This design was run with a modified .lib file in place of the original IHP SG13G2 PDK's. Gate delays, capacitances and power were changed (see the excerpt below), so these are not the results of the original IHP SG13G2. The PDK's .lef, .gds and wire RC files are unchanged.

==> config.mk <==
export PLATFORM = ihp-sg13g2
export DESIGN_NAME = fp_posit_mul_vec
export DESIGN_NICKNAME = d
export VERILOG_FILES = /design/src/rtl/fp_posit_mul_vec.sv
export SDC_FILE = /design/constraint.sdc
export NUM_CORES = 1
export LEC_CHECK = 0
export BUFFER_PORTS_ARGS = -buffer_cell sg13g2_buf_4
export CAP_MARGIN = 0
export CORE_MARGIN = 20
export CORE_UTILIZATION = 35
export CTS_BUF_LIST = sg13g2_buf_4 sg13g2_buf_8
export DETAILED_ROUTE_END_ITERATION = 8
export GPL_TIMING_DRIVEN = 0
export LIB_FILES = /design/modified/sg13g2_stdcell_typ_1p20V_25C.lib
export PLACE_DENSITY_LB_ADDON = 0.05
export RECOVER_POWER = 50
export SLEW_MARGIN = 10
export SYNTH_ARGS = -nofsm -noshare
export SYNTH_HDL_FRONTEND = slang
export SYNTH_SLANG_ARGS = --single-unit
export TNS_END_PERCENT = 1
==> constraint.sdc <==
create_clock -name clk -period 2.52 [get_ports clk]
set_input_delay 0.126 -clock clk [delete_from_list [all_inputs] [get_ports clk]]
set_output_delay 0.126 -clock clk [all_outputs]
set_load 0.01 [all_outputs]
==> src/rtl/fp_posit_mul_vec.sv <==
// rtl/fp_posit_mul_vec.sv - multi-lane FP x bit-serial posit multiplier (option: FP_POSIT_MUL_SUBNORM_EN)
module fp_posit_mul_vec #(
    parameter int LANES     = 4,
    parameter int EXP_WIDTH = 5,
    parameter int MAN_WIDTH = 10,
    parameter int MAX_PREC  = 8,
    parameter int ES_MAX    = 2,
    localparam int ACT_WIDTH = 1 + EXP_WIDTH + MAN_WIDTH,
    localparam int FRAC_W    = MAX_PREC - 3,
    localparam int OEW       = EXP_WIDTH + 3,
    localparam int MW        = MAN_WIDTH + FRAC_W + 2
) (
    input  logic                   clk,
    input  logic                   rst,
    input  logic                   cfg_set,
    input  logic [3:0]             cfg_prec,
    input  logic [1:0]             cfg_es,
    input  logic                   in_valid,
    output logic                   in_ready,
    input  logic [ACT_WIDTH-1:0]   act,
    input  logic [LANES-1:0]       w,
    input  logic                   w_valid,
    output logic                   out_valid,
    input  logic                   out_ready,
    output logic [LANES-1:0]       sign_out,
    output logic [LANES*OEW-1:0]   exp_out,
    output logic [LANES*MW-1:0]    mant_out,
    output logic [LANES-1:0]       zero_out,
    output logic [LANES-1:0]       nar_out
);

    localparam int KW  = $clog2(MAX_PREC) + 1;
    localparam int FIW = $clog2(FRAC_W + 1);

    typedef enum logic [1:0] {S_IDLE, S_BUSY, S_DONE} state_t;
    localparam logic [1:0] P_R0 = 2'd0, P_RUN = 2'd1, P_EXP = 2'd2, P_FRAC = 2'd3;

    state_t               state, state_nx;
    logic [3:0]           prec_r, cnt, prec_cl;
    logic [1:0]           es_r, es_cl;
    logic                 act_s;
    logic [EXP_WIDTH-1:0] exp_eff_r, exp_eff_in, act_exp;
    logic [MW-1:0]        base_r, base_in;
    logic                 hid_in, start, beat;

    logic                 sgn  [LANES];
    logic                 rbit [LANES];
    logic                 nz   [LANES];
    logic [1:0]           ph   [LANES];
    logic [1:0]           ecnt [LANES];
    logic [KW-1:0]        k_r  [LANES];
    logic [ES_MAX-1:0]    ev   [LANES];
    logic [FIW-1:0]       fidx [LANES];
    logic [MW-1:0]        acc  [LANES];

    assign start   = in_valid & in_ready;
    assign beat    = (state == S_BUSY) & w_valid;
    assign act_exp = act[ACT_WIDTH-2 -: EXP_WIDTH];

    // Clamp requested configuration into the supported range
    always_comb begin
        prec_cl = cfg_prec;
        if (cfg_prec < 4'd3)
            prec_cl = 4'd3;
        else if (cfg_prec > 4'(MAX_PREC))
            prec_cl = 4'(MAX_PREC);
        es_cl = (cfg_es > 2'(ES_MAX)) ? 2'(ES_MAX) : cfg_es;
    end

    // Activation hidden bit, effective exponent and the shifted 1.f base term
    always_comb begin
`ifdef FP_POSIT_MUL_SUBNORM_EN
        hid_in     = |act_exp;
        exp_eff_in = hid_in ? act_exp : EXP_WIDTH'(1);
`else
        hid_in     = 1'b1;
        exp_eff_in = act_exp;
`endif
        base_in = MW'({hid_in, act[MAN_WIDTH-1:0]}) << FRAC_W;
    end

    // Word-level state register
    always_ff @(posedge clk) begin
        if (!rst)
            state <= S_IDLE;
        else
            state <= state_nx;
    end

    // Word-level next state: shared beat counter ends the word after n beats
    always_comb begin
        state_nx = state;
        case (state)
            S_IDLE: if (in_valid) state_nx = S_BUSY;
            S_BUSY: if (w_valid && cnt == prec_r - 4'd1) state_nx = S_DONE;
            S_DONE: if (out_ready) state_nx = in_valid ? S_BUSY : S_IDLE;
            default: state_nx = S_IDLE;
        endcase
    end

    // Configuration, beat counter and per-word activation capture
    always_ff @(posedge clk) begin
        if (!rst) begin
            prec_r    <= 4'(MAX_PREC);
            es_r      <= 2'd0;
            cnt       <= 4'd0;
            act_s     <= 1'b0;
            exp_eff_r <= '0;
            base_r    <= '0;
        end else begin
            if (cfg_set && state == S_IDLE) begin
                prec_r <= prec_cl;
                es_r   <= es_cl;
            end
            if (start) begin
                cnt       <= 4'd1;
                act_s     <= act[ACT_WIDTH-1];
                exp_eff_r <= exp_eff_in;
                base_r    <= base_in;
            end else if (beat) begin
                cnt <= cnt + 4'd1;
            end
        end
    end

    // Per-lane bit-serial posit decode and mantissa accumulation
    always_ff @(posedge clk) begin
        for (int i = 0; i < LANES; i++) begin
            if (!rst) begin
                sgn[i] <= 1'b0; rbit[i] <= 1'b0; nz[i] <= 1'b0; ph[i] <= P_R0;
                ecnt[i] <= 2'd0; k_r[i] <= '0; ev[i] <= '0; fidx[i] <= '0; acc[i] <= '0;
            end else if (start) begin
                sgn[i]  <= w[i];
                nz[i]   <= 1'b0;
                ph[i]   <= P_R0;
                ecnt[i] <= 2'd0;
                k_r[i]  <= '0;
                ev[i]   <= '0;
                fidx[i] <= FIW'(1);
                acc[i]  <= base_in;
            end else if (beat) begin
                nz[i] <= nz[i] | w[i];
                case (ph[i])
                    P_R0: begin
                        rbit[i] <= w[i];
                        k_r[i]  <= w[i] ? '0 : '1;
                        ph[i]   <= P_RUN;
                    end
                    P_RUN: begin
                        if (w[i] == rbit[i])
                            k_r[i] <= rbit[i] ? k_r[i] + KW'(1) : k_r[i] - KW'(1);
                        else
                            ph[i] <= (es_r == 2'd0) ? P_FRAC : P_EXP;
                    end
                    P_EXP: begin
                        ev[i]   <= ev[i] | (ES_MAX'(w[i]) << (es_r - 2'd1 - ecnt[i]));
                        ecnt[i] <= ecnt[i] + 2'd1;
                        if (ecnt[i] + 2'd1 == es_r)
                            ph[i] <= P_FRAC;
                    end
                    default: begin
                        if (w[i])
                            acc[i] <= acc[i] + (base_r >> fidx[i]);
                        fidx[i] <= fidx[i] + FIW'(1);
                    end
                endcase
            end
        end
    end

    // Handshake and result outputs; data is forced to 0 outside DONE
    always_comb begin
        logic [OEW-1:0] kx;
        logic [OEW-1:0] ex;
        logic           done;
        kx        = '0;
        ex        = '0;
        done      = (state == S_DONE);
        in_ready  = rst & ((state == S_IDLE) | (done & out_ready));
        out_valid = done;
        sign_out  = '0;
        exp_out   = '0;
        mant_out  = '0;
        zero_out  = '0;
        nar_out   = '0;
        for (int i = 0; i < LANES; i++) begin
            kx = {{(OEW-KW){k_r[i][KW-1]}}, k_r[i]};
            ex = OEW'(exp_eff_r) + (kx << es_r) + OEW'(ev[i]);
            if (done) begin
                if (nz[i]) begin
                    sign_out[i]            = sgn[i] ^ act_s;
                    exp_out[i*OEW +: OEW]  = ex;
                    mant_out[i*MW +: MW]   = acc[i];
                end else begin
                    sign_out[i] = sgn[i];
                    zero_out[i] = ~sgn[i];
                    nar_out[i]  = sgn[i];
                end
            end
        end
    end

endmodule

==> ihp-sg13g2_excerpts/config.mk <==
# Some lines of ihp-sg13g2/config.mk
# The design's config.mk overrides what is set with ?=.
export DONT_USE_CELLS += \
sg13g2_lgcp_1 \
sg13g2_sighold \
sg13g2_slgcp_1 \
sg13g2_dfrbp_2
export IO_PLACER_V ?= Metal2
export IO_PLACER_H ?= Metal3
export MIN_ROUTING_LAYER    ?= Metal2
export MAX_ROUTING_LAYER    ?= Metal5
==> ihp-sg13g2_excerpts/tech.lef <==
# Some lines of ihp-sg13g2/lef/sg13g2_tech.lef
LAYER Metal1
  TYPE ROUTING ;
  DIRECTION HORIZONTAL ;
  PITCH 0.42 ;
  WIDTH 0.16 ;
END Metal1
LAYER Metal2
  TYPE ROUTING ;
  DIRECTION VERTICAL ;
  PITCH 0.48 ;
  WIDTH 0.20 ;
END Metal2
LAYER Metal3
  TYPE ROUTING ;
  DIRECTION HORIZONTAL ;
  PITCH 0.42 ;
  WIDTH 0.20 ;
END Metal3
LAYER Metal4
  TYPE ROUTING ;
  DIRECTION VERTICAL ;
  PITCH 0.48 ;
  WIDTH 0.20 ;
END Metal4
LAYER Metal5
  TYPE ROUTING ;
  DIRECTION HORIZONTAL ;
  PITCH 0.42 ;
  WIDTH 0.20 ;
END Metal5
# Some lines of ihp-sg13g2/lef/sg13g2_stdcell.lef
SITE CoreSite
  CLASS CORE ;
  SIZE 0.48 BY 3.78 ;
END CoreSite
==> ihp-sg13g2_excerpts/setRC.tcl <==
# Some lines of ihp-sg13g2/setRC.tcl
# kohm/um and pF/um, for estimates until the routed wires are extracted.
set_layer_rc -layer Metal2 -resistance 2.53519E-03 -capacitance 1.69121E-04
set_layer_rc -layer Metal3 -resistance 1.54329E-03 -capacitance 1.82832E-04
set_layer_rc -layer Metal4 -resistance 6.31424E-04 -capacitance 1.66454E-04
set_layer_rc -layer Metal5 -resistance 6.84051E-04 -capacitance 8.57431E-05
set_wire_rc -signal -resistance 2.07259E-03 -capacitance 1.73072E-04
set_wire_rc -clock -resistance 2.48603E-03 -capacitance 1.44812E-04
==> ihp-sg13g2_excerpts/modified/cells.lib <==
/* Modified .lib (not the original IHP SG13G2 values) */
/* Excerpt of the modified library that the flow read. It holds, for a selection of cell families,
   the type with the most instances after synthesis of the first run. It also covers part of the
   worst setup path after layout of the first run. Some of that path's arcs have their delay table,
   with only the index points near the path's slews and loads. Where several tables fit an arc's
   edges, the slowest sets its delay; tables that set no delay on this path are left out. Further
   tables are examples, with their first few index points only. Everything else is left out. */
/* /design/modified/sg13g2_stdcell_typ_1p20V_25C.lib (modified) */
library (sg13g2_stdcell_typ_1p20V_25C) {
  delay_model : table_lookup;
  capacitive_load_unit (1,pf);
  leakage_power_unit : "1pW";
  time_unit : "1ns";
  voltage_unit : "1V";
  nom_voltage : 1.2;
  power_lut_template (POWER_7x7ds1) {
    variable_1 : input_transition_time;
    variable_2 : total_output_net_capacitance;
  }
  lu_table_template (TIMING_DELAY_7x7ds1) {
    variable_1 : input_net_transition;
    variable_2 : total_output_net_capacitance;
  }
  power_lut_template (passive_POWER_7x1ds1) {
    variable_1 : input_transition_time;
  }
  cell (sg13g2_a21oi_1) {
    area : 9.072;
    cell_leakage_power : 67.5414;
    pin (Y) {
      direction : "output";
      function : "!((A1*A2)+B1)";
    }
    pin (A1) {
      direction : "input";
      capacitance : 0.00247141;
      rise_capacitance : 0.00244845;
      fall_capacitance : 0.00249437;
    }
    pin (A2) {
      direction : "input";
      capacitance : 0.00250058;
      rise_capacitance : 0.00253857;
      fall_capacitance : 0.00246259;
    }
    pin (B1) {
      direction : "input";
      capacitance : 0.0023602;
      rise_capacitance : 0.00241802;
      fall_capacitance : 0.00230239;
    }
  }
  cell (sg13g2_a221oi_1) {
    area : 14.5152;
    pin (Y) {
      direction : "output";
      function : "!((A1*A2)+(B1*B2)+C1)";
      timing () {
        related_pin : "C1";
        timing_sense : negative_unate;
        timing_type : combinational;
        when : "(!A1 * !A2 * B1 * !B2)";
        cell_rise (TIMING_DELAY_7x7ds1) {
          index_1 ("0.0186, 0.0966");
          index_2 ("0.001, 0.0234");
          values ( \
            "0.0535352, 0.200539", \
            "0.0785254, 0.228958" \
          );
        }
      }
    }
    pin (A1) {
      direction : "input";
      capacitance : 0.00243257;
      rise_capacitance : 0.00241182;
      fall_capacitance : 0.00245332;
    }
    pin (A2) {
      direction : "input";
      capacitance : 0.00246203;
      rise_capacitance : 0.00250162;
      fall_capacitance : 0.00242244;
    }
    pin (B1) {
      direction : "input";
      capacitance : 0.00239811;
      rise_capacitance : 0.00239129;
      fall_capacitance : 0.00240494;
    }
    pin (B2) {
      direction : "input";
      capacitance : 0.00247688;
      rise_capacitance : 0.0025299;
      fall_capacitance : 0.00242387;
    }
    pin (C1) {
      direction : "input";
      capacitance : 0.00234184;
      rise_capacitance : 0.00240536;
      fall_capacitance : 0.00227831;
    }
  }
  cell (sg13g2_and2_1) {
    area : 9.072;
    cell_leakage_power : 104.584;
    pin (X) {
      direction : "output";
      function : "(A*B)";
    }
    pin (A) {
      direction : "input";
      capacitance : 0.00236458;
      rise_capacitance : 0.00236626;
      fall_capacitance : 0.00236289;
    }
    pin (B) {
      direction : "input";
      capacitance : 0.00235859;
      rise_capacitance : 0.00240823;
      fall_capacitance : 0.00230895;
    }
  }
  cell (sg13g2_and3_2) {
    area : 12.7008;
    pin (X) {
      direction : "output";
      function : "(A*B*C)";
      timing () {
        related_pin : "C";
        timing_sense : positive_unate;
        timing_type : combinational;
        cell_fall (TIMING_DELAY_7x7ds1) {
          index_1 ("0.0186, 0.0966");
          index_2 ("0.001, 0.0468, 0.078");
          values ( \
            "0.0672144, 0.122178, 0.15164", \
            "0.100748, 0.156317, 0.185842" \
          );
        }
      }
    }
    pin (A) {
      direction : "input";
      capacitance : 0.00237565;
      rise_capacitance : 0.00237218;
      fall_capacitance : 0.00237912;
    }
    pin (B) {
      direction : "input";
      capacitance : 0.00234728;
      rise_capacitance : 0.00239087;
      fall_capacitance : 0.00230369;
    }
    pin (C) {
      direction : "input";
      capacitance : 0.00235089;
      rise_capacitance : 0.00240494;
      fall_capacitance : 0.00229684;
    }
  }
  cell (sg13g2_buf_1) {
    area : 7.2576;
    cell_leakage_power : 62.8807;
    pin (X) {
      direction : "output";
      function : "A";
      internal_power () {
        related_pin : "A";
        rise_power (POWER_7x7ds1) {
          index_1 ("0.0186, 0.0966");
          index_2 ("0.001, 0.0234, 0.039");
          values ( \
            "0.00502869, 0.00538949, 0.00538022", \
            "0.00478988, 0.00508562, 0.0051532" \
          );
        }
      }
    }
    pin (A) {
      direction : "input";
      capacitance : 0.00226339;
      rise_capacitance : 0.00229273;
      fall_capacitance : 0.00223405;
    }
  }
  cell (sg13g2_buf_8) {
    area : 23.5872;
    pin (X) {
      direction : "output";
      function : "A";
      timing () {
        related_pin : "A";
        timing_sense : positive_unate;
        timing_type : combinational;
        cell_fall (TIMING_DELAY_7x7ds1) {
          index_1 ("0.0186, 0.0966");
          index_2 ("0.001, 0.1872");
          values ( \
            "0.0718665, 0.146586", \
            "0.114226, 0.190324" \
          );
        }
      }
    }
    pin (A) {
      direction : "input";
      capacitance : 0.00856578;
      rise_capacitance : 0.00870885;
      fall_capacitance : 0.00842272;
    }
  }
  cell (sg13g2_dfrbpq_1) {
    area : 48.9888;
    cell_leakage_power : 541.147;
    pin (Q) {
      direction : "output";
      function : "IQ";
    }
    pin (CLK) {
      direction : "input";
      capacitance : 0.00318513;
      rise_capacitance : 0.00341475;
      fall_capacitance : 0.00291724;
      internal_power () {
        rise_power (passive_POWER_7x1ds1) {
          index_1 ("0.0186, 0.0966");
          values ( \
            "0.00983165, 0.00948784" \
          );
        }
      }
    }
    pin (D) {
      direction : "input";
      capacitance : 0.00163256;
      rise_capacitance : 0.00162096;
      fall_capacitance : 0.00164418;
    }
    pin (RESET_B) {
      direction : "input";
      capacitance : 0.00584966;
      rise_capacitance : 0.00586108;
      fall_capacitance : 0.00584014;
    }
    ff (IQ,IQN) {
      clear : "RESET_B'";
      clocked_on : "CLK";
      next_state : "D";
    }
  }
  cell (sg13g2_dfrbpq_2) {
    area : 50.8032;
    pin (Q) {
      direction : "output";
      function : "IQ";
      timing () {
        related_pin : "CLK";
        timing_sense : non_unate;
        timing_type : rising_edge;
        cell_rise (TIMING_DELAY_7x7ds1) {
          index_1 ("0.0186, 0.0966");
          index_2 ("0.0468, 0.078, 0.1296");
          values ( \
            "0.153117, 0.180995, 0.226824", \
            "0.177142, 0.204999, 0.250888" \
          );
        }
      }
    }
    pin (CLK) {
      direction : "input";
      capacitance : 0.00319592;
      rise_capacitance : 0.00342593;
      fall_capacitance : 0.00292757;
    }
    pin (D) {
      direction : "input";
      capacitance : 0.00163677;
      rise_capacitance : 0.00162533;
      fall_capacitance : 0.00164823;
    }
    pin (RESET_B) {
      direction : "input";
      capacitance : 0.00590033;
      rise_capacitance : 0.00591224;
      fall_capacitance : 0.0058904;
    }
    ff (IQ,IQN) {
      clear : "RESET_B'";
      clocked_on : "CLK";
      next_state : "D";
    }
  }
  cell (sg13g2_inv_1) {
    area : 5.4432;
    cell_leakage_power : 40.322;
    pin (Y) {
      direction : "output";
      function : "!(A)";
      timing () {
        related_pin : "A";
        timing_sense : negative_unate;
        timing_type : combinational;
        cell_rise (TIMING_DELAY_7x7ds1) {
          index_1 ("0.0186, 0.0966");
          index_2 ("0.001, 0.0234, 0.039");
          values ( \
            "0.0230325, 0.0950845, 0.143513", \
            "0.0446134, 0.142664, 0.193023" \
          );
        }
      }
    }
    pin (A) {
      direction : "input";
      capacitance : 0.00309685;
      rise_capacitance : 0.00315274;
      fall_capacitance : 0.00304097;
    }
  }
  cell (sg13g2_mux2_1) {
    area : 18.144;
    cell_leakage_power : 285.753;
    pin (X) {
      direction : "output";
      function : "(!S*A0)+(S*A1)";
    }
    pin (A0) {
      direction : "input";
      capacitance : 0.0025303;
      rise_capacitance : 0.00256894;
      fall_capacitance : 0.00249165;
    }
    pin (A1) {
      direction : "input";
      capacitance : 0.002625;
      rise_capacitance : 0.00266348;
      fall_capacitance : 0.00258651;
    }
    pin (S) {
      direction : "input";
      capacitance : 0.00459578;
      rise_capacitance : 0.0046379;
      fall_capacitance : 0.00455367;
    }
  }
  cell (sg13g2_mux4_1) {
    area : 38.1024;
    pin (X) {
      direction : "output";
      function : "(A0*(!S0*!S1))+(A1*(S0*!S1))+(A2*(!S0*S1))+(A3*(S0*S1))";
      timing () {
        related_pin : "S0";
        timing_sense : negative_unate;
        timing_type : combinational;
        when : "(A2 * !A3 * S1)";
        cell_fall (TIMING_DELAY_7x7ds1) {
          index_1 ("0.0186, 0.0966");
          index_2 ("0.001, 0.0234");
          values ( \
            "0.198732, 0.281295", \
            "0.239117, 0.321536" \
          );
        }
      }
    }
    pin (A0) {
      direction : "input";
      capacitance : 0.00253198;
      rise_capacitance : 0.00257155;
      fall_capacitance : 0.00249242;
    }
    pin (A1) {
      direction : "input";
      capacitance : 0.00251136;
      rise_capacitance : 0.0025485;
      fall_capacitance : 0.00247424;
    }
    pin (A2) {
      direction : "input";
      capacitance : 0.00253076;
      rise_capacitance : 0.00256875;
      fall_capacitance : 0.00249276;
    }
    pin (A3) {
      direction : "input";
      capacitance : 0.00258696;
      rise_capacitance : 0.00262388;
      fall_capacitance : 0.00255002;
    }
    pin (S0) {
      direction : "input";
      capacitance : 0.00750639;
      rise_capacitance : 0.0089459;
      fall_capacitance : 0.00606688;
    }
    pin (S1) {
      direction : "input";
      capacitance : 0.00456643;
      rise_capacitance : 0.0046167;
      fall_capacitance : 0.00451615;
    }
  }
  cell (sg13g2_nand2_1) {
    area : 7.2576;
    cell_leakage_power : 47.1224;
    pin (Y) {
      direction : "output";
      function : "!(A*B)";
    }
    pin (A) {
      direction : "input";
      capacitance : 0.00282821;
      rise_capacitance : 0.00286909;
      fall_capacitance : 0.00278734;
    }
    pin (B) {
      direction : "input";
      capacitance : 0.00291856;
      rise_capacitance : 0.00303411;
      fall_capacitance : 0.002803;
    }
  }
  cell (sg13g2_nand2b_1) {
    area : 9.072;
    pin (Y) {
      direction : "output";
      function : "!(!A_N*B)";
      timing () {
        related_pin : "A_N";
        timing_sense : positive_unate;
        timing_type : combinational;
        cell_fall (TIMING_DELAY_7x7ds1) {
          index_1 ("0.0186, 0.0966, 0.174");
          index_2 ("0.001, 0.0234, 0.039");
          values ( \
            "0.0582648, 0.147578, 0.207171", \
            "0.088218, 0.178083, 0.23782", \
            "0.106801, 0.196942, 0.256681" \
          );
        }
      }
    }
    pin (A_N) {
      direction : "input";
      capacitance : 0.00219734;
      rise_capacitance : 0.00222666;
      fall_capacitance : 0.00216801;
    }
    pin (B) {
      direction : "input";
      capacitance : 0.00296486;
      rise_capacitance : 0.00308084;
      fall_capacitance : 0.0028489;
    }
  }
  cell (sg13g2_nor2_1) {
    area : 7.2576;
    cell_leakage_power : 61.3634;
    pin (Y) {
      direction : "output";
      function : "!(A+B)";
      timing () {
        related_pin : "A";
        timing_sense : negative_unate;
        timing_type : combinational;
        cell_rise (TIMING_DELAY_7x7ds1) {
          index_1 ("0.0186, 0.0966");
          index_2 ("0.001, 0.0234");
          values ( \
            "0.0264272, 0.108938", \
            "0.0413347, 0.128545" \
          );
        }
      }
    }
    pin (A) {
      direction : "input";
      capacitance : 0.00294946;
      rise_capacitance : 0.00292181;
      fall_capacitance : 0.0029771;
    }
    pin (B) {
      direction : "input";
      capacitance : 0.00283149;
      rise_capacitance : 0.00290299;
      fall_capacitance : 0.00275998;
    }
  }
  cell (sg13g2_o21ai_1) {
    area : 9.072;
    cell_leakage_power : 154.501;
    pin (Y) {
      direction : "output";
      function : "!((A1+A2)*B1)";
      timing () {
        related_pin : "A2";
        timing_sense : negative_unate;
        timing_type : combinational;
        cell_fall (TIMING_DELAY_7x7ds1) {
          index_1 ("0.174, 0.3294, 0.6408");
          index_2 ("0.001, 0.0234");
          values ( \
            "0.0519372, 0.13638", \
            "0.0623082, 0.168504", \
            "0.0730744, 0.216957" \
          );
        }
      }
      internal_power () {
        related_pin : "B1";
        rise_power (POWER_7x7ds1) {
          index_1 ("0.0186, 0.0966");
          index_2 ("0.001, 0.0234, 0.039");
          values ( \
            "0.00139817, 0.00182217, 0.00181587", \
            "0.00127155, 0.00162731, 0.00165948" \
          );
        }
      }
    }
    pin (A1) {
      direction : "input";
      capacitance : 0.00350641;
      rise_capacitance : 0.00360275;
      fall_capacitance : 0.00341008;
    }
    pin (A2) {
      direction : "input";
      capacitance : 0.00347422;
      rise_capacitance : 0.00366864;
      fall_capacitance : 0.00327981;
    }
    pin (B1) {
      direction : "input";
      capacitance : 0.00333802;
      rise_capacitance : 0.0034316;
      fall_capacitance : 0.00324443;
    }
  }
  cell (sg13g2_or2_1) {
    area : 9.072;
    cell_leakage_power : 136.725;
    pin (X) {
      direction : "output";
      function : "(A+B)";
      timing () {
        related_pin : "A";
        timing_sense : positive_unate;
        timing_type : combinational;
        cell_rise (TIMING_DELAY_7x7ds1) {
          index_1 ("0.0186, 0.0966");
          index_2 ("0.001, 0.0234, 0.039");
          values ( \
            "0.037202, 0.0807451, 0.109411", \
            "0.0617301, 0.105618, 0.134319" \
          );
        }
      }
    }
    pin (A) {
      direction : "input";
      capacitance : 0.00204906;
      rise_capacitance : 0.00204122;
      fall_capacitance : 0.0020569;
    }
    pin (B) {
      direction : "input";
      capacitance : 0.00190661;
      rise_capacitance : 0.00194964;
      fall_capacitance : 0.00186357;
    }
  }
  cell (sg13g2_tiehi) {
    area : 7.2576;
    cell_leakage_power : 70.26;
    pin (L_HI) {
      direction : "output";
      function : "1";
    }
  }
  cell (sg13g2_xnor2_1) {
    area : 14.5152;
    cell_leakage_power : 241.511;
    pin (Y) {
      direction : "output";
      function : "!(A^B)";
    }
    pin (A) {
      direction : "input";
      capacitance : 0.00505961;
      rise_capacitance : 0.00508948;
      fall_capacitance : 0.00502974;
    }
    pin (B) {
      direction : "input";
      capacitance : 0.00457948;
      rise_capacitance : 0.00459865;
      fall_capacitance : 0.00456031;
    }
  }
  cell (sg13g2_xor2_1) {
    area : 14.5152;
    pin (X) {
      direction : "output";
      function : "(A^B)";
      timing () {
        related_pin : "B";
        timing_sense : positive_unate;
        timing_type : combinational;
        when : "!A";
        cell_rise (TIMING_DELAY_7x7ds1) {
          index_1 ("0.0186, 0.0966, 0.174");
          index_2 ("0.001, 0.0234, 0.039");
          values ( \
            "0.0786017, 0.213514, 0.306828", \
            "0.111485, 0.248678, 0.342782", \
            "0.133841, 0.271114, 0.365207" \
          );
        }
      }
    }
    pin (A) {
      direction : "input";
      capacitance : 0.00517074;
      rise_capacitance : 0.00523229;
      fall_capacitance : 0.00510919;
    }
    pin (B) {
      direction : "input";
      capacitance : 0.00462205;
      rise_capacitance : 0.00469509;
      fall_capacitance : 0.00454901;
    }
  }
}
# results with the modified .lib
The excerpt's cells in the synthesized netlist of the first run
- cells by type (library cell ; count ; area (sq um)):
    buf_1 ; 254 ; 1843.4
    o21ai_1 ; 216 ; 1959.6
    nand2_1 ; 210 ; 1524.1
    nor2_1 ; 206 ; 1495.1
    dfrbpq_1 ; 161 ; 7887.2
    a21oi_1 ; 149 ; 1351.7
    and2_1 ; 145 ; 1315.4
    inv_1 ; 118 ; 642.3
    xnor2_1 ; 77 ; 1117.7
    mux2_1 ; 69 ; 1251.9
    xor2_1 ; 63 ; 914.5
    nand2b_1 ; 42 ; 381.0
    mux4_1 ; 30 ; 1143.1
    a221oi_1 ; 21 ; 304.8
    or2_1 ; 17 ; 154.2
    buf_8 ; 9 ; 212.3
    and3_2 ; 1 ; 12.7
    tiehi ; 1 ; 7.3
    other types (20) ; 498 ; 5252.3
    total ; 2287 ; 28770.6

Cell delays on the worst setup path of the routed design of the first run
With extracted wires. A load is pins plus wire; the timer also models wire resistance, so a delay can differ from the table's value at that load.
- path kind: reg2reg
- clock arrival at the launching flip-flop: 0.3795 ns
- arc by arc (library cell ; timing arc ; edges ; input wire delay (ns) ; input slew (ns) ; load (pF) ; arc delay (ns)):
    dfrbpq_2 ; CLK to Q ; rise to rise ; 0.0000 ; 0.0367 ; 0.0672 ; 0.1755
    buf_16 ; A to X ; rise to rise ; 0.0015 ; 0.0910 ; 0.0333 ; 0.1110
    buf_16 ; A to X ; rise to rise ; 0.0003 ; 0.0288 ; 0.0545 ; 0.0813
    mux4_1 ; S0 to X ; rise to fall ; 0.0006 ; 0.0310 ; 0.0137 ; 0.2517
    mux2_2 ; A0 to X ; fall to fall ; 0.0003 ; 0.0724 ; 0.0272 ; 0.1942
    nand2_2 ; B to Y ; fall to rise ; 0.0005 ; 0.0748 ; 0.0086 ; 0.0513
    a21oi_1 ; A2 to Y ; rise to fall ; 0.0000 ; 0.0478 ; 0.0028 ; 0.0547
    nand2b_1 ; A_N to Y ; fall to fall ; 0.0000 ; 0.0370 ; 0.0050 ; 0.0811
    a221oi_1 ; A2 to Y ; fall to rise ; 0.0001 ; 0.0460 ; 0.0164 ; 0.2348
    o21ai_1 ; A2 to Y ; rise to fall ; 0.0003 ; 0.2317 ; 0.0033 ; 0.0652
    and3_2 ; C to X ; fall to fall ; 0.0000 ; 0.0382 ; 0.0103 ; 0.0867
    buf_8 ; A to X ; fall to fall ; 0.0001 ; 0.0265 ; 0.0138 ; 0.0813
    a221oi_1 ; C1 to Y ; fall to rise ; 0.0002 ; 0.0239 ; 0.0088 ; 0.1062
    buf_2 ; A to X ; rise to rise ; 0.0001 ; 0.1521 ; 0.0264 ; 0.1720
    buf_2 ; A to X ; rise to rise ; 0.0001 ; 0.0758 ; 0.0193 ; 0.1274
    o21ai_1 ; A1 to Y ; rise to fall ; 0.0001 ; 0.0578 ; 0.0042 ; 0.0511
    a21oi_1 ; A2 to Y ; fall to rise ; 0.0000 ; 0.0389 ; 0.0085 ; 0.0940
    xor2_1 ; B to X ; rise to rise ; 0.0001 ; 0.0841 ; 0.0124 ; 0.1760
    a21o_1 ; A2 to X ; rise to rise ; 0.0002 ; 0.1355 ; 0.0039 ; 0.1225
    a22oi_1 ; B1 to Y ; rise to fall ; 0.0000 ; 0.0336 ; 0.0036 ; 0.0488
- arrival time: 2.7511 ns
- required time: 2.8137 ns
- slack: 0.0626 ns

# results with the modified .lib
==> flow_summary.toml, run 1 <==
[status]
status = "finished, violations left"
violations = "max-fanout violations"

[clock_network]
cts_buffer_depth = 3
clock_sinks = 161
insertion_delay_ns = 0.38
cts_made_buffers = 49
cts_tree = "done"
cts_root_buf = "buf_8"
htree_levels = 5
clkTransAtPathRegs_ns = 0.04

[grt]
first_global_vias = 16200
grt_pass1_wl_um = 120000
grtUsageTotal = 0.0993
antenna_found_initial = 0
grt_max_degree = 17
grt_overflow = 0

[power]
power.share.switching = 0.272
seqPwrFrac = 0.470
clkPwrFrac = 0.305
power.density_nw_per_um2 = 204
vdd_drop_max_mv = 6.20
p_sw_mw = 1.94
p_int_mw = 5.19
leakage_nw = 3490
combPwrFrac = 0.226

[run]
max_cap_viol_count = 0

[routing]
via_count = 16400
metal4WireLength_um = 1770
wl_per_cell_um = 29.5
top_layer = "Metal5"
wl_metal3_um = 40200
drc = 0
ant_nets = 0
wl_metal2_um = 40500
first_pass_iters = 5
drt_iter0_markers = 708
via_per_inst = 5.85
routed_wl_um = 82500

[placed_design]
portBuffers = 140
placed_area_um2 = 32800
place.gp.congestion = 0.504
dp.final_hpwl_um = 67000
dp_cells = 2698

[timing]
worst_pin_slew_ns = 0.557
worst_slew_margin_rel = 0.778
min_period_ns = 2.46
clock_skew_ns = 0.00842
timing.final.crit_share = 0.975
rsz0062_at_grt = "yes"
fmax_ghz = 0.407
drv_slew = 0
drv_fanout = 1
finalHoldViolCount = 0
setup_violations = 0

[floorplanning]
start_util = 0.354
die-width_um = 327
coreArea_um2 = 81200
fp.dieH_um = 327
dieArea_um2 = 107000
num_tap_cells = 0
ios = 146
row_count = 75

[finish]
diodes = 0
area_growth_pct = 21.8
fin_cells = 2794
nets = 2827
final_area_um2 = 35000
drive_above_1_share = 0.127

[hold_path]
hold_path.class = "in2reg"

[critical_path]
crit_arrival_ns = 2.75
required_ns = 2.81
setup.worst_path.start_class = "flip-flop"
end_kind = "flip-flop"
crit_path_max_fanout = 8
worst-setup-path-type = "reg2reg"

[yosys]
mappedNetlistArea_um2 = 28800
ys_types = 38
syn_inst = 2287
ys_seq_area_frac = 0.274
synth_ff_type = "dfrbpq_1"
ys_seq_elements = 161
syn_avg_cell_area_um2 = 12.6
yosysWarnings = 1
==> critical path, cell delays in order (launching register included) <==
cell and delay (ns):
dfrbpq_2 0.18, buf_16 0.11, buf_16 0.08, mux4_1 0.25
mux2_2 0.19, nand2_2 0.05, a21oi_1 0.05, nand2b_1 0.08
a221oi_1 0.23, o21ai_1 0.07, and3_2 0.09, buf_8 0.08
a221oi_1 0.11, buf_2 0.17, buf_2 0.13, o21ai_1 0.05
a21oi_1 0.09, xor2_1 0.18, a21o_1 0.12, a22oi_1 0.05
==> Yosys cell counts (all sizes together), types with 3 or more instances <==
library cell | number | area share
mux4 | 30 | 0.040
and3 | 17 | 0.0075
xnor2 | 77 | 0.039
inv | 119 | 0.023
a21o | 67 | 0.030
and4 | 6 | 0.0030
nand2b | 42 | 0.013
nor2 | 206 | 0.052
mux2 | 71 | 0.045
nor3 | 77 | 0.025
nor2b | 60 | 0.019
nand3 | 93 | 0.029
a221oi | 21 | 0.011
buf | 327 | 0.096
or2 | 17 | 0.0054
nand4 | 19 | 0.0072
xor2 | 63 | 0.032
a22oi | 58 | 0.022
nand2 | 211 | 0.053
a21oi | 150 | 0.047
or4 | 3 | 0.0015
o21ai | 216 | 0.068
or3 | 3 | 0.0013
and2 | 145 | 0.046
nand3b | 10 | 0.0044
dfrbpq | 161 | 0.27
nor4 | 17 | 0.0064
==> layout make-up <==
class	instances	area [um2]
Buffer	311	2600
Inverter	119	660
Clock buffer	49	1160
Tie cell	161	1170
Fill cell	5232	46200
Clock inverter	1	5.44
Multi-Input combinational cell	1679	17600
Timing Repair Buffer	313	3960
Sequential cell	161	7900
==> power groups by stage <==
| stage | Clock, mW | Combinational [mW] | Sequential, mW |
|---|---|---|---|
| 2_1_floorplan | 0 | 1.09 | 3.36 |
| 3_3_place_gp | 0 | 1.44 | 3.37 |
| 3_5_place_dp | 0 | 1.52 | 3.37 |
| 4_1_cts | 2.22 | 1.57 | 3.34 |
| 5_1_grt | 2.33 | 1.78 | 3.36 |
| 6_report | 2.17 | 1.61 | 3.35 |
==> sequential cells by signal, indices dropped and copies added, names as in the netlist <==
name	flops
acc	68
prec_r	4
nz	4
ph	8
state	2
k_r	16
es_r	2
sgn	4
cnt	4
ecnt	8
base_r	11
ev	8
exp_eff_r	5
fidx	12
act_s	1
rbit	4
==> metal layers <==
metal / vias up / track usage
Metal1: 8585 / -
Metal2: 7458 / 0.223
Metal3: 308 / 0.178
Metal4: 6 / 0.000637
Metal5: - / 0
==> cell families (layout without fill, tap and decap cells) <==
family,after synthesis,after routing,synth area share
buffers and inverters,446,793,0.119
and+or+nand+nor,926,926,0.274
AOI/OAI and AO/OA,512,512,0.178
other,1,161,0.000252
xor gates and xnor gates,140,140,0.0706
muxes,101,101,0.0846
DFF,161,161,0.274
==> worst paths after layout <==
path	startpoint	endpoint	slack [ns]	cells after the start
worst max-delay path	fidx[3][0]	acc[3][13]	0.06	19
worst min-delay path	w[0]	rbit[0]	0.06	3
worst max register to register	fidx[3][0]	acc[3][13]	0.06	19
worst min register to register	acc[1][16]	acc[1][16]	0.19	1
==> through the flow <==
stage / hold slack (ns) / setup slack [ns] / setup TNS (ns) / utilization / power, mW
after floorplan: 0.168 / 0.153 / 0 / - / 4.45
after global placement: 0.179 / -0.130 / -0.130 / 0.393 / 4.81
after detailed placement: 0.179 / -0.583 / -26.18 / 0.403 / 4.89
after CTS: 0.0144 / -0.142 / -0.393 / 0.425 / 7.13
after global routing: 0.0143 / -0.114 / -0.495 / 0.431 / 7.47
final: 0.0593 / 0.0626 / 0 / 0.431 / 7.13
==> cells in the final DEF, fill, tap and decap left out, drive strengths merged, types with 19 or more instances in the layout <==
cell type    synthesis  layout
nor2b               60      60
o21ai              216     216
buf                327     648
nand2              211     211
mux2                71      71
a221oi              21      21
nand2b              42      42
a21oi              150     150
a22oi               58      58
nand4               19      19
inv                119     120
a21o                67      67
tiehi                1     161
and2               145     145
dlygate4sd3          0      22
nor3                77      77
mux4                30      30
dfrbpq             161     161
nand3               93      93
xnor2               77      77
nor2               206     206
xor2                63      63
==> repair_timing <==
item	4_1_cts	5_1_grt
endpoints found under the hold margin	22	0
hold buffers	22	0
setup endpoints to repair	110	75
setup buffers	10	30
resized for setup	64	87
pin swaps	9	25
No activity file was read; power rests on OpenSTA's default activity.
==> inputs of run 2 (changes only) <==
==> constraint.sdc (replaced) <==
create_clock -name clk -period 2.52 [get_ports clk]
set_input_delay 0.126 -clock clk [delete_from_list [all_inputs] [get_ports clk]]
set_output_delay 0.126 -clock clk [all_outputs]
set_load 0.02 [all_outputs]
# results with the modified .lib
==> run 2 against run 1 <==
  * The run still ends with max-fanout violations unresolved
  * Critical path depth did not move
  * Die area did not move
  * Register-to-register slack barely moved
  * Maximum frequency barely moved
  * Utilization barely moved
==> flow_summary.toml, run 2 (synthesis results as in run 1) <==
[finish]
final_common_cell = "buf_1"
fill_cells = 5228
largestRegisters = "acc: 68 flops, k_r: 16 flops, fidx: 12 flops"
fin_util = 0.432
drive_above_1_share = 0.127
area_growth_pct = 21.9
diodes = 0
final_cell_mix = "336 x buf_1, 216 x o21ai_1, 208 x nand2_1"
largest_reg_flops = 68
fin_cells = 2794
final_area_um2 = 35100
regMostFlops = "acc"
nets = 2827

[critical_path]
end_kind = "flip-flop"
worst-setup-path-type = "reg2reg"
crit_path_max_fanout = 8
required_ns = 2.81
crit_arrival_ns = 2.75
setup.worst_path.start_class = "flip-flop"

[timing]
worst_slew_margin_rel = 0.781
setup_violations = 0
drv_slew = 0
rsz0062_at_grt = "yes"
clock_skew_ns = 0.00894
fmax_ghz = 0.407
drv_fanout = 1
timing.final.crit_share = 0.975
hold_slack_ns = 0.0598
worst_pin_slew_ns = 0.549
min_period_ns = 2.46
finalHoldViolCount = 0

[placed_design]
dp_cells = 2698
portBuffers = 140
place.gp.congestion = 0.504
placed_area_um2 = 32800
dp.final_hpwl_um = 67000

[floorplanning]
die-width_um = 327
dieArea_um2 = 107000
start_util = 0.354
coreArea_um2 = 81200
ios = 146
num_tap_cells = 0
row_count = 75
fp.dieH_um = 327

[routing]
via_per_inst = 5.86
drc = 0
wl_metal2_um = 40500
drt_iter0_markers = 701
first_pass_iters = 5
wl_per_cell_um = 29.5
routed_wl_um = 82500
metal4WireLength_um = 1760
ant_nets = 0
via_count = 16400
top_layer = "Metal5"
wl_metal3_um = 40200

[clock_network]
htree_levels = 5
insertion_delay_ns = 0.38
cts_tree = "done"
clkTransAtPathRegs_ns = 0.04
cts_root_buf = "buf_8"
clock_sinks = 161
cts_made_buffers = 49
cts_buffer_depth = 3

[power]
power.density_nw_per_um2 = 204
combPwrFrac = 0.226
p_sw_mw = 1.94
power.share.switching = 0.272
seqPwrFrac = 0.470
vdd_drop_max_mv = 6.20
clkPwrFrac = 0.304
p_int_mw = 5.19
leakage_nw = 3490

[run]
max_cap_viol_count = 0

[grt]
antenna_found_initial = 0
grt_overflow = 0
first_global_vias = 16200
grt_pass1_wl_um = 120000
grtUsageTotal = 0.0993
grt_max_degree = 17

[status]
violations = "max-fanout violations"
status = "finished, violations left"

[hold_path]
hold_path.class = "in2reg"
-- run 2: cell count changes in the layout (fill, tap and decap cells not counted) --
| cell | change |
|---|---|
| buf_1 | +3 |
| buf_16 | +1 |
| buf_8 | +1 |
| buf_2 | -2 |
| dlygate4sd2_1 | -3 |
-- run 2: final cells by class --
class                   count  area [um2]  area share
multi-input cells        1679       17600       0.501
flip-flops and latches    161        7900       0.225
repair buffers            313        3990       0.114
plain buffers             311        2600      0.0742
tie cells                 161        1170      0.0333
clock buffers              49        1160      0.0330
inverters                 119         660      0.0188
clock inverters             1        5.44    0.000155
-- run 2: critical path, stage by stage, from the launching register on --
cell	delay (ns)
dfrbpq_2	0.18
buf_16	0.11
buf_16	0.08
mux4_1	0.25
mux2_2	0.19
nand2_2	0.05
a21oi_1	0.05
nand2b_1	0.08
a221oi_1	0.23
o21ai_1	0.07
and3_2	0.09
buf_8	0.08
a221oi_1	0.11
buf_2	0.17
buf_2	0.13
o21ai_1	0.05
a21oi_1	0.09
xor2_1	0.17
a21o_1	0.12
a22oi_1	0.05
-- run 2: layer usage --
layer / global-route usage / vias up
Metal2: 0.223 / 7462
Metal3: 0.178 / 312
Metal5: 0 / -
Metal1: - / 8587
Metal4: 0.000637 / 2
-- run 2: through the flow --
step,worst slack (ns),TNS [ns],total power [mW]
3_5_place_dp,-0.583,-26.31,4.89
6_report,0.0624,0,7.14
5_1_grt,-0.114,-0.501,7.47
4_1_cts,-0.142,-0.393,7.13
2_1_floorplan,0.153,0,4.45
3_3_place_gp,-0.130,-0.130,4.81
-- run 2: worst paths after layout --
path,to,slack [ns],cells after the start,startpoint
worst min-delay path,rbit[0],0.06,3,w[0]
worst max-delay path,acc[3][13],0.06,19,fidx[3][0]
worst min register to register,acc[1][16],0.19,1,acc[1][16]
worst max register to register,acc[3][13],0.06,19,fidx[3][0]
-- run 2: power by group through the flow --
| stage | Combinational, mW | Clock [mW] | Sequential, mW |
|---|---|---|---|
| floorplan | 1.09 | 0 | 3.36 |
| global placement | 1.44 | 0 | 3.37 |
| detailed placement | 1.52 | 0 | 3.37 |
| CTS | 1.57 | 2.22 | 3.34 |
| global route | 1.78 | 2.33 | 3.36 |
| finish | 1.61 | 2.17 | 3.35 |
-- run 2: repair_timing --
action                                  4_1_cts  5_1_grt
endpoints found under the setup margin      110       75
pin swaps                                     9       25
gates resized for setup                      65       91
hold endpoints to repair                     22        0
hold buffers                                 22        0
gates cloned                                  0        0
setup buffers                                10       30
==> inputs of run 3 (changes only) <==
Settings changed: CORE_MARGIN 20 to 22, MAX_ROUTING_LAYER from default to Metal4.
# results with the modified .lib
==> run 3 against run 2 <==
  * The run still ends with max-fanout violations unresolved
  * Cell area is 0.84% lower
  * Critical path depth fell by 2
  * First-iteration DRC count rose by 3.9%
  * Clock power about the same
  * Via count is 2.0% higher
  * Worst hold slack better by 0.0021 ns
  * Power barely moved
  * Critical path type unchanged
==> flow_summary.toml, run 3 (synthesis results as in run 1) <==
[finish]
largestRegisters = "acc: 68 flops, k_r: 16 flops, fidx: 12 flops"
fin_util = 0.428
nets = 2848
diodes = 0
drive_above_1_share = 0.107
regMostFlops = "acc"
area_growth_pct = 20.8
final_area_um2 = 34800
final_cell_mix = "413 x buf_1, 216 x o21ai_1, 207 x nand2_1"
largest_reg_flops = 68
final_common_cell = "buf_1"

[power]
vdd_drop_max_mv = 5.31
power.density_nw_per_um2 = 205
power_mw = 7.14
leakage_nw = 3490

[grt]
first_global_vias = 16600
grt_pass1_wl_um = 122000
grt_overflow = 0
antenna_found_initial = 0
grt_max_degree = 17
grtUsageTotal = 0.137

[critical_path]
crit_path_max_fanout = 8
setup.worst_path.start_class = "flip-flop"
crit_arrival_ns = 2.77
required_ns = 2.82
worst-setup-path-type = "reg2reg"
end_kind = "flip-flop"

[floorplanning]
die-width_um = 331
start_util = 0.354
dieArea_um2 = 109000
row_count = 75
fp.dieH_um = 331
coreArea_um2 = 81200
ios = 146
num_tap_cells = 0

[timing]
finalHoldViolCount = 0
drv_slew = 0
setup_violations = 0
fmax_ghz = 0.405
clock_skew_ns = 0.00934
min_period_ns = 2.47
tns_ns = 0
worst_pin_slew_ns = 0.507
timing.final.crit_share = 0.981
rsz0062_at_grt = "yes"
drv_fanout = 1
hold_slack_ns = 0.0619
worst_slew_margin_rel = 0.798

[clock_network]
cts_root_buf = "buf_8"
clock_sinks = 161
cts_made_buffers = 49
cts_tree = "done"
clkTransAtPathRegs_ns = 0.03
cts_buffer_depth = 3
htree_levels = 5
insertion_delay_ns = 0.38

[routing]
wl_metal2_um = 40200
drt_iter0_markers = 728
routed_wl_um = 83800
wl_per_cell_um = 29.8
via_per_inst = 5.93
wl_metal3_um = 40900
first_pass_iters = 5
ant_nets = 0
via_count = 16700
metal4WireLength_um = 2650
drc = 0

[placed_design]
place.gp.congestion = 0.616
dp.final_hpwl_um = 67100
placed_area_um2 = 32800
portBuffers = 140

[hold_path]
hold_path.class = "in2reg"

[status]
violations = "max-fanout violations"
status = "finished, violations left"

[run]
max_cap_viol_count = 0
-- run 3: changes by cell type in the layout (fill, tap and decap cells not counted), sizes merged --
| cell | before | now |
|---|---|---|
| buf | 651 | 673 |
| dlygate4sd3 | 22 | 21 |
-- run 3: metal layers --
metal / global-route usage / part of all wire / vias up
Metal5: - / 0 / -
Metal4: 0.00181 / 0.032 / 0
Metal3: 0.176 / 0.49 / 407
Metal2: 0.224 / 0.48 / 7651
Metal1: - / - / 8635
-- run 3: worst paths after layout --
kind / slack [ns] / depth (start not counted) / start / to
hold reg to reg: 0.19 / 1 / ecnt[1][1] / ecnt[1][1]
setup reg to reg: 0.05 / 17 / fidx[3][2] / acc[3][15]
setup / recovery: 0.05 / 17 / fidx[3][2] / acc[3][15]
hold / removal: 0.06 / 3 / w[3] / rbit[3]
-- run 3: repair_timing --
action                                  4_1_cts  5_1_grt
pin swaps                                    17       44
setup buffers                                51       24
gates resized for setup                      76       71
endpoints found under the setup margin       88       78
hold buffers                                 21        0
endpoints found under the hold margin        22        0
-- run 3: area by class of cell --
type	count	area, um2
Tie cell	161	1170
Timing Repair Buffer	338	3740
Fill cell	5319	46500
Sequential cell	161	7890
Inverter	119	657
Clock buffer	49	1160
Clock inverter	1	5.44
Multi-Input combinational cell	1679	17600
Buffer	307	2530
-- run 3: metrics by stage --
| step | instances | setup WS [ns] |
|---|---|---|
| 2_1_floorplan | 2447 | 0.153 |
| 3_3_place_gp | 2587 | -0.146 |
| 3_5_place_dp | 2698 | -0.684 |
| 4_1_cts | 2811 | -0.0648 |
| 5_1_grt | 2815 | -0.114 |
| 6_report | 2815 | 0.0489 |
-- run 3: worst max-delay path, cell delays in order, from the launching register on --
cell and delay [ns]:
dfrbpq_1 0.11, buf_1 0.12, inv_4 0.04, buf_1 0.22, mux4_1 0.35, nand3b_1 0.06, nand3_1 0.12, buf_1 0.16
nor4_2 0.14, o21ai_1 0.06, and3_2 0.09, a221oi_1 0.10, buf_2 0.17, nor4_2 0.03, or4_1 0.14, a221oi_1 0.20
mux2_2 0.24, nand2_2 0.03
-- run 3: power breakdown --
group	internal, mW	switching (mW)	total [mW]
Sequential	3.30	0.0501	3.35
Combinational	0.638	0.986	1.62
Clock	1.25	0.915	2.17
Total	5.19	1.95	7.14
